==> config.mk <==
export PLATFORM = ihp-sg13g2
export DESIGN_NAME = dmem_arbiter
export DESIGN_NICKNAME = d
export VERILOG_FILES = /design/src/rtl/dmem_pkg.sv /design/src/rtl/load_extend.sv /design/src/rtl/dmem_arbiter.sv
export SDC_FILE = /design/constraint.sdc
export NUM_CORES = 1
export LEC_CHECK = 0
export BUFFER_PORTS_ARGS = -buffer_cell sg13g2_buf_1
export CAP_MARGIN = 30
export CELL_PAD_IN_SITES_DETAIL_PLACEMENT = 1
export CELL_PAD_IN_SITES_GLOBAL_PLACEMENT = 1
export CORE_MARGIN = 30
export CORE_UTILIZATION = 39
export CTS_CLUSTER_DIAMETER = 200
export CTS_CLUSTER_SIZE = 8
export DETAILED_ROUTE_END_ITERATION = 6
export PLACE_DENSITY_LB_ADDON = 0.1
export SKIP_LAST_GASP = 1
export SYNTH_ARGS = -nofsm -noshare
export SYNTH_HDL_FRONTEND = slang
export SYNTH_SLANG_ARGS = --single-unit
==> constraint.sdc <==
create_clock -name CLK -period 2.2 [get_ports CLK]
set_clock_uncertainty 0.2 [all_clocks]
set_input_delay 0.33 -clock CLK [delete_from_list [all_inputs] [get_ports CLK]]
set_output_delay 0.33 -clock CLK [all_outputs]
set_load 0.03 [all_outputs]
==> src/rtl/dmem_pkg.sv <==
// Shared definitions for the data-memory arbiter:
// funct3 codes, memory write codes, FSM states and owners.
package dmem_pkg;

   localparam logic [2:0] LB  = 3'd0;
   localparam logic [2:0] LH  = 3'd1;
   localparam logic [2:0] LW  = 3'd2;
   localparam logic [2:0] LBU = 3'd4;
   localparam logic [2:0] LHU = 3'd5;
   localparam logic [2:0] SB  = 3'd0;
   localparam logic [2:0] SH  = 3'd1;
   localparam logic [2:0] SW  = 3'd2;

   localparam logic [2:0] MEM_SB = 3'd0;
   localparam logic [2:0] MEM_SW = 3'd2;

   typedef enum logic {IDLE, SH2} state_e;
   typedef enum logic {CORE, LDR} owner_e;

   // Access size in bytes implied by the low funct3 bits.
   function automatic logic [2:0] acc_size(input logic [2:0] f3);
      unique case (f3[1:0])
         2'd0:    acc_size = 3'd1;
         2'd1:    acc_size = 3'd2;
         default: acc_size = 3'd4;
      endcase
   endfunction

endpackage

==> src/rtl/load_extend.sv <==
// Big-endian load extraction: picks the leading byte/half/word
// of the memory word and sign- or zero-extends it.
module load_extend
   import dmem_pkg::*;
(
   input  logic [2:0]  funct3_i,
   input  logic [31:0] word_i,
   output logic [31:0] result_o
);

   // Extension selected by the load funct3; illegal codes give 0.
   always_comb begin
      result_o = '0;
      unique case (funct3_i)
         LB:      result_o = {{24{word_i[31]}}, word_i[31:24]};
         LH:      result_o = {{16{word_i[31]}}, word_i[31:16]};
         LW:      result_o = word_i;
         LBU:     result_o = {24'b0, word_i[31:24]};
         LHU:     result_o = {16'b0, word_i[31:16]};
         default: result_o = '0;
      endcase
   end

endmodule

==> src/rtl/dmem_arbiter.sv <==
// Data-memory arbiter between core and loader: grants with
// bounded loader starvation, checks accesses, splits sh.
module dmem_arbiter
   import dmem_pkg::*;
#(
   parameter int MEM_BYTES  = 1024,
   parameter int STARVE_MAX = 4,
   parameter int CNT_W      = 3
) (
   input  logic        CLK,
   input  logic        RST_N,
   input  logic        CORE_REQ,
   input  logic        CORE_WE,
   input  logic [2:0]  CORE_FUNCT3,
   input  logic [31:0] CORE_ADDR,
   input  logic [31:0] CORE_WDATA,
   output logic        CORE_GNT,
   output logic        CORE_RVALID,
   output logic [31:0] CORE_RDATA,
   output logic        CORE_ERR,
   input  logic        LDR_REQ,
   input  logic        LDR_WE,
   input  logic [31:0] LDR_ADDR,
   input  logic [31:0] LDR_WDATA,
   output logic        LDR_GNT,
   output logic        LDR_RVALID,
   output logic [31:0] LDR_RDATA,
   output logic        LDR_ERR,
   output logic        MEM_WE,
   output logic [2:0]  MEM_FUNCT3,
   output logic [31:0] MEM_ADDR,
   output logic [31:0] MEM_WDATA,
   input  logic [31:0] MEM_RDATA
);

   state_e             state_q, state_d;
   logic [CNT_W-1:0]   starve_q, starve_d;
   logic [31:0]        sh_addr_q, sh_addr_d;
   logic [7:0]         sh_lo_q, sh_lo_d;
   logic               core_rvalid_q, core_rvalid_d;
   logic               core_err_q, core_err_d;
   logic [31:0]        core_rdata_q, core_rdata_d;
   logic               ldr_rvalid_q, ldr_rvalid_d;
   logic               ldr_err_q, ldr_err_d;
   logic [31:0]        ldr_rdata_q, ldr_rdata_d;

   logic               force_ldr, core_win;
   logic               core_gnt, ldr_gnt, any_gnt;
   logic               sel_we;
   logic [2:0]         sel_f3;
   logic [31:0]        sel_addr, sel_wdata;
   logic [2:0]         sz;
   logic [32:0]        end_addr;
   logic               ill, mis, oor, acc_err;
   logic [31:0]        ld_ext;

   // Arbitration: core first unless the loader has waited too long.
   always_comb begin
      force_ldr = LDR_REQ && (starve_q == CNT_W'(STARVE_MAX));
      core_win  = CORE_REQ && !force_ldr;
      core_gnt  = RST_N && (state_q == IDLE) && core_win;
      ldr_gnt   = RST_N && (state_q == IDLE) && LDR_REQ && !core_win;
      any_gnt   = core_gnt || ldr_gnt;
      sel_we    = core_gnt ? CORE_WE     : LDR_WE;
      sel_f3    = core_gnt ? CORE_FUNCT3 : LW;
      sel_addr  = core_gnt ? CORE_ADDR   : LDR_ADDR;
      sel_wdata = core_gnt ? CORE_WDATA  : LDR_WDATA;
   end

   // Legality, alignment and range check of the selected request.
   always_comb begin
      sz       = acc_size(sel_f3);
      ill      = core_gnt && ((sel_f3 inside {3'd3, 3'd6, 3'd7})
                 || (sel_we && sel_f3[2]));
      mis      = ((sz == 3'd2) && sel_addr[0])
                 || ((sz == 3'd4) && (sel_addr[1:0] != 2'b00));
      end_addr = {1'b0, sel_addr} + 33'(sz);
      oor      = end_addr > 33'(MEM_BYTES);
      acc_err  = ill || mis || oor;
   end

   load_extend u_ext (
      .funct3_i (sel_f3),
      .word_i   (MEM_RDATA),
      .result_o (ld_ext)
   );

   // FSM next state, memory drive and response capture.
   always_comb begin
      state_d       = state_q;
      sh_addr_d     = sh_addr_q;
      sh_lo_d       = sh_lo_q;
      core_rvalid_d = 1'b0;
      core_err_d    = 1'b0;
      core_rdata_d  = '0;
      ldr_rvalid_d  = 1'b0;
      ldr_err_d     = 1'b0;
      ldr_rdata_d   = '0;
      MEM_WE        = 1'b0;
      MEM_FUNCT3    = MEM_SW;
      MEM_ADDR      = sel_addr;
      MEM_WDATA     = '0;
      unique case (state_q)
         IDLE: begin
            if (sel_we) begin
               if (sel_f3 == SW) begin
                  MEM_WDATA = sel_wdata;
               end else begin
                  MEM_FUNCT3 = MEM_SB;
                  MEM_WDATA  = {24'b0, (sel_f3 == SH) ?
                                sel_wdata[15:8] : sel_wdata[7:0]};
               end
            end
            MEM_WE = any_gnt && sel_we && !acc_err;
            if (MEM_WE && (sel_f3 == SH)) begin
               state_d   = SH2;
               sh_addr_d = sel_addr;
               sh_lo_d   = sel_wdata[7:0];
            end else if (core_gnt) begin
               core_rvalid_d = 1'b1;
               core_err_d    = acc_err;
               core_rdata_d  = (acc_err || sel_we) ? '0 : ld_ext;
            end else if (ldr_gnt) begin
               ldr_rvalid_d = 1'b1;
               ldr_err_d    = acc_err;
               ldr_rdata_d  = (acc_err || sel_we) ? '0 : ld_ext;
            end
         end
         SH2: begin
            MEM_WE        = RST_N;
            MEM_FUNCT3    = MEM_SB;
            MEM_ADDR      = sh_addr_q + 32'd1;
            MEM_WDATA     = {24'b0, sh_lo_q};
            state_d       = IDLE;
            core_rvalid_d = 1'b1;
         end
         default: state_d = IDLE;
      endcase
   end

   // Starvation counter: counts core wins while the loader waits.
   always_comb begin
      starve_d = starve_q;
      if (!LDR_REQ || ldr_gnt) begin
         starve_d = '0;
      end else if (core_gnt && (starve_q != CNT_W'(STARVE_MAX))) begin
         starve_d = starve_q + 1'b1;
      end
   end

   // State and response registers with synchronous reset.
   always_ff @(posedge CLK) begin
      if (!RST_N) begin
         state_q       <= IDLE;
         starve_q      <= '0;
         sh_addr_q     <= '0;
         sh_lo_q       <= '0;
         core_rvalid_q <= 1'b0;
         core_err_q    <= 1'b0;
         core_rdata_q  <= '0;
         ldr_rvalid_q  <= 1'b0;
         ldr_err_q     <= 1'b0;
         ldr_rdata_q   <= '0;
      end else begin
         state_q       <= state_d;
         starve_q      <= starve_d;
         sh_addr_q     <= sh_addr_d;
         sh_lo_q       <= sh_lo_d;
         core_rvalid_q <= core_rvalid_d;
         core_err_q    <= core_err_d;
         core_rdata_q  <= core_rdata_d;
         ldr_rvalid_q  <= ldr_rvalid_d;
         ldr_err_q     <= ldr_err_d;
         ldr_rdata_q   <= ldr_rdata_d;
      end
   end

   assign CORE_GNT    = core_gnt;
   assign LDR_GNT     = ldr_gnt;
   assign CORE_RVALID = core_rvalid_q;
   assign CORE_ERR    = core_err_q;
   assign CORE_RDATA  = core_rdata_q;
   assign LDR_RVALID  = ldr_rvalid_q;
   assign LDR_ERR     = ldr_err_q;
   assign LDR_RDATA   = ldr_rdata_q;

endmodule

==> run summary, run 1 <==
Outcome = complete, but fails checks
Failing checks = fanout limit, setup timing
Most common library cells after synthesis = dfrbpq_1 (112), nand2_1 (95), a21oi_1 (94)
Maximum clock frequency = 0.407 GHz
Setup-failing EPs final = 54
Antenna violations before repair = 0
Count leader, synth = dfrbpq_1
DRC violations left = 0
# diodes = 0
Share of layout cells above drive strength 1 = 18.9%
Tap cell count = 0
TritonCTS clock tree = done
Global route hottest layer = Metal2
Number of DRC markers in iteration 0 = 445
Max-fanout violation count = 1
Via density = 5.53
H-tree levels = 4
Total track usage = 9.74%
Mux cell area share after synthesis = 9.29%
Slew margin rel. = 89.1%
Die area = 58,500 um^2
Share of the synthesized area in compound gates (AO/OA/AOI/OAI) = 10.7%
Post-synth top area cell = dfrbpq_1
Slowest-stage cell, CP = or4_1
Routed length on Metal4 = 1370 um
Max-cap violation count = 0
RSZ-0062 raised after global routing = true
Global-route wire length before repair = 63,000 um
Hold/Removal Path Class = in -> reg
Area grow syn2layout = 49.5%
Initial Util = 39.2%
Wirelength per Cell = 32.4 um
Clock sink count = 112
Num CTS Buffers = 17
Vias = 7,656
Cell area after synthesis = 12,900 um^2
Mapped Cells = 813
Synth cell types = 35
Power per cell area = 270 nW/um^2
Leakage = 0.838 uW
Layout filler cell count = 2,288
Clock Latency Late Sink = 0.30 ns
Post-synthesis xor/xnor area fraction = 4.05%
Routed WL = 44,800 um
Reg clk slew, reported paths = 0.03 ns
Most used cell, CP = buf_8
Metal3 Usage GRT = 15.1%
Simple-gate portion of the synthesized area = 25.8%
Nets = 1,556
Fin crit share = 112%
Nature of the critical path endpoint = primary output
# rows = 48
Die Span Y = 242 um
DP HPWL = 36,000 um
Top_reg_cell synth = dfrbpq_1
Slack of the critical path = -0.256 ns
Fin. Hold Viols = 0
Gr ovfl total = 0
CTS root buffer = buf_8
Vias in the first global route = 8,141
Cell family with most CP delay = simple AND/OR/NAND/NOR gates
Buffers on Ports = 304
DP Worst Slack = -0.0928 ns
Post-layout min period = 2.46 ns
WS Path Type = reg -> out
Router iterations before antenna repair = 4
CTS max path bufs = 2
Largest stage delay, worst path = 0.23 ns
VDD IR max = 7.86 mV
Largest net degree at the start of global routing = 17
YS warnings = 1
Gpl congestion = 0.608
Worst Path Buf+Inv = 5
Number of hold buffers added after cts = 0
# placed instances = 1,310
Metal4 Track Usage GR = 0.179%
Horiz. Die Dim = 242 um
Io pins = 307
Tightest Pin Transition = 0.273 ns
Worst-path maximum fanout = 8
Global-route Metal2 utilization = 24.7%
Sequential-to-total area share from yosys stat = 42.6%
Critical Path AT = 1.93 ns
Synth area leaders = dfrbpq_1 (43%), mux2_1 (9.3%), a21oi_1 (6.6%), nand2_1 (5.3%), nor3_1 (4.6%)
Yosys top cell area share = 42.6%
Core footprint = 32,900 um^2
Final std cells w/o fill = 1,385
WL Metal3 = 19,100 um
R2R Setup Slk = -0.16 ns
CP cell instances = nand3b_1 > buf_1 > a21o_1 > buf_8 > inv_8 > buf_8 > nand4_1 > and2_1 > mux2_1 > or4_1 > o21ai_1 > buf_8
Final core area utilization = 58.6%
Slew Limit Fails = 0
Largest family of logic cells by synthesized area = simple AND/OR/NAND/NOR gates
Post-Syn Area per Cell = 15.9 um^2
WP data required = 1.67 ns
Crit start category = register
WL Metal2 = 24,400 um
Antenna viol nets, final = 0
Synthesis-stage register bit count = 112
[path summary, 6_finish.rpt]
kind,startpoint,endpoint,cells past startpoint
max,state_q,MEM_WE,12
min,MEM_RDATA[1],CORE_RDATA[1],3
max reg2reg,state_q,starve_q[0],25
min reg2reg,sh_addr_q[15],sh_addr_q[15],2
[state kept, by name, indices dropped and copies added, names as in the netlist]
| name | cells |
|---|---|
| CORE_RDATA | 32 |
| LDR_RDATA | 32 |
| sh_addr_q | 32 |
| sh_lo_q | 8 |
| starve_q | 3 |
| CORE_ERR | 1 |
| CORE_RVALID | 1 |
| LDR_ERR | 1 |
| LDR_RVALID | 1 |
| state_q | 1 |
[final cells by class]
type | instances | area (um^2) | area share, %
Sequential cell | 112 | 5490 | 28.5
Tie cell | 114 | 827 | 4.29
Timing Repair Buffer | 515 | 5200 | 27.0
Inverter | 31 | 181 | 0.941
Clock buffer | 17 | 749 | 3.89
Multi-Input combinational cell | 596 | 6830 | 35.4
[power breakdown]
group          internal (uW)  switching, uW
clock                   1090            591
sequential              2760           1.63
combinational            347            423
total                   4190           1020
[routing by layer]
metal,up-vias,part of all wire [%]
Metal1,3937,-
Metal2,3567,54
Metal3,152,43
Metal4,0,3.0
Metal5,-,0
[cell usage in the layout, fill, tap and decap left out, drive strengths merged, types with 13 or more instances in the layout]
master,Yosys,routed
nor2,48,48
nand2,95,95
tiehi,1,112
inv,31,31
nand4,19,19
and2,39,39
xnor2,31,31
a21oi,94,94
dfrbpq,112,112
mux2,66,66
a21o,13,13
nor4,17,17
a22oi,13,13
nand3,15,15
nor3,94,94
buf,72,532
[what timing repair did]
| action | CTS | global route |
|---|---|---|
| pin swaps | 35 | 28 |
| setup endpoints to repair | 61 | 125 |
| gates resized for setup | 145 | 146 |
| setup buffers | 42 | 29 |
[stage by stage]
stage	TNS (ns)	hold WS [ns]	total power, uW	instance area, um^2
floorplan	-0.0204	0.0713	3110	13700
global placement	-0.218	0.0867	3360	16500
detailed placement	-3.60	0.0905	3360	16500
CTS	-2.61	0.0598	5160	18300
global route	-18.10	0.0815	5380	19300
finish	-8.94	0.0911	5210	19300
[worst reg2reg max path, stage delays in order, from the launching register on]
cell	delay, ns
dfrbpq_2	0.19
nand3b_1	0.14
buf_1	0.10
buf_1	0.08
buf_1	0.07
buf_1	0.07
buf_1	0.07
buf_1	0.07
buf_1	0.06
buf_1	0.06
buf_1	0.06
buf_1	0.07
buf_1	0.06
buf_1	0.06
buf_1	0.08
buf_1	0.08
buf_1	0.07
buf_1	0.07
buf_1	0.08
buf_1	0.08
buf_1	0.07
buf_1	0.06
buf_1	0.07
nor3_2	0.10
a21oi_2	0.05
nor2_2	0.06
[logic make-up after synthesis]
group,Yosys count
muxes,66
AOI/OAI and AO/OA,140
buffers and inverters,103
and+or+nand+nor,354
DFF,112
other,2
xor gates and xnor gates,36
No activity file was read; power rests on OpenSTA's default activity.
==> run 2, diff against run 1 <==
- CORE_ASPECT_RATIO: not set -> 1.4
- SKIP_CTS_REPAIR_TIMING: not set -> 1
==> run 2 against run 1 <==
Net effect: the run still ends with fanout limit, setup timing unresolved; power down 0.73%; design area fell by 1.0%; worst hold slack worse by 0.013 ns; fmax barely moved; register-to-register slack improved by 0.27 ns; critical path depth decreased by 1; combinational power shrank 4.8%; critical path type unchanged; largest power group unchanged.
==> run summary, run 2 (same netlist as run 1, synthesis figures left out) <==
Post-layout min period = 2.46 ns (+0.00106 ns)
Tightest Pin Transition = 0.320 ns (+0.0464 ns)
Area after DPL = 17,000 um^2 (+2.7%)
WL Metal3 = 18,000 um (-5.6%)
Hold/Removal Path Class = in -> reg
DP HPWL = 37,100 um (+3.1%)
Leakage = 0.807 uW (-3.8%)
# diodes = 0 (unchanged)
Fin. Hold Viols = 0 (unchanged)
WL Metal2 = 25,000 um (+2.7%)
Number of DRC markers in iteration 0 = 405 (-9.0%)
Max-fanout violation count = 1 (unchanged)
Wirelength per Cell = 31.3 um (-3.4%)
Buffers on Ports = 304 (unchanged)
Max-cap violation count = 0 (unchanged)
Clock Latency Late Sink = 0.30 ns (about the same)
Fin crit share = 112% (about the same)
Nature of the critical path endpoint = primary output
Most frequent cells in the layout = buf_1 (408), tiehi (112), dfrbpq_1 (109)
Via density = 5.44 (-1.6%)
Core footprint = 32,400 um^2 (-1.5%)
Horiz. Die Dim = 214 um (-12%)
Share of layout cells above drive strength 1 = 16.1% (-2.8 points)
WP data required = 1.67 ns (about the same)
DP Worst Slack = -0.177 ns (-0.0842 ns)
Critical Path AT = 1.93 ns (about the same)
Nets = 1,570 (+0.90%)
# placed instances = 1,357 (+3.6%)
Slack of the critical path = -0.257 ns (-0.00106 ns)
Vias in the first global route = 7,827 (-3.9%)
Io pins = 307 (unchanged)
Vias = 7,607 (-0.64%)
Total power = 5170 uW (-0.73%)
Antenna violations before repair = 0 (unchanged)
Final std cells w/o fill = 1,399 (+1.0%)
Slew margin rel. = 87.3% (-1.8 points)
Outcome = complete, but fails checks
Tap cell count = 0 (unchanged)
Gpl congestion = 0.602 (-1.0%)
Worst-path maximum fanout = 4 (-4)
Highest Signal Layer = Metal4
Reg clk slew, reported paths = 0.03 ns (about the same)
Clock sink count = 112 (unchanged)
Crit start category = register
TritonCTS clock tree = done
Power per cell area = 271 nW/um^2 (+0.30%)
Failing checks = fanout limit, setup timing
Antenna viol nets, final = 0 (unchanged)
Routed length on Metal4 = 709 um (-48%)
WS Path Type = reg -> out
Routed WL = 43,800 um (-2.4%)
Initial Util = 39.8% (+0.61 points)
Maximum clock frequency = 0.407 GHz (about the same)
Die Span Y = 275 um (+14%)
Num CTS Buffers = 17 (unchanged)
DRC violations left = 0 (unchanged)
CTS root buffer = buf_8
CTS max path bufs = 2 (unchanged)
Global-route wire length before repair = 61,600 um (-2.3%)
H-tree levels = 4 (unchanged)
Most common library cell in the layout ignoring fill and taps = buf_1
VDD IR max = 11.2 mV (+42%)
Slew Limit Fails = 0 (unchanged)
Gr ovfl total = 0 (unchanged)
Area grow syn2layout = 48.0%
# rows = 56 (+17%)
Total track usage = 9.53% (-0.20 points)
Setup-failing EPs final = 34 (-37%)
Die area = 58,800 um^2 (+0.53%)
Router iterations before antenna repair = 4 (unchanged)
Finished Cell Area = 19,100 um^2 (-1.0%)
RSZ-0062 raised after global routing = true
Largest net degree at the start of global routing = 17 (unchanged)
run 2: worst paths after layout:
kind | slack (ns) | cells past startpoint | to | from
setup / recovery | -0.26 | 11 | MEM_ADDR[20] | sh_addr_q[0]
hold / removal | 0.08 | 3 | CORE_RDATA[2] | MEM_RDATA[2]
setup reg to reg | 0.11 | 14 | LDR_RDATA[24] | starve_q[2]
hold reg to reg | 0.10 | 2 | sh_addr_q[31] | sh_addr_q[31]
run 2: cell type report:
class | count | area (um^2)
Inverter | 31 | 181
Multi-Input combinational cell | 596 | 6710
Sequential cell | 112 | 5490
Fill cell | 2301 | 13300
Timing Repair Buffer | 529 | 5120
Tie cell | 114 | 827
Clock buffer | 17 | 749
run 2: per-layer routing:
layer	track usage [%]	up-vias
Metal5	0	-
Metal1	-	3963
Metal2	25.2	3536
Metal4	0.0220	0
Metal3	14.0	108
run 2: power by group:
part / switching [uW] / total [uW] / internal, uW
Sequential: 1.18 / 2760 / 2760
Combinational: 410 / 733 / 323
Clock: 590 / 1680 / 1090
run 2: metrics by stage:
step | hold slack [ns] | utilization, % | setup TNS, ns
global route | 0.0572 | 58.9 | -10.89
finish | 0.0778 | 58.9 | -4.22
CTS | 0.0488 | 54.7 | -11.04
floorplan | 0.0713 | - | -0.0204
global placement | 0.0794 | 52.4 | -7.14
detailed placement | 0.0966 | 52.4 | -9.69
run 2: critical path: stages, from the launching register on:
cell and delay (ns):
dfrbpq_2 0.19, and4_1 0.19, and4_1 0.17, buf_2 0.09, nand4_1 0.12, buf_4 0.12, nor4_2 0.22, buf_2 0.15
nand2_2 0.05, xnor2_1 0.09, a21oi_1 0.10, buf_4 0.14
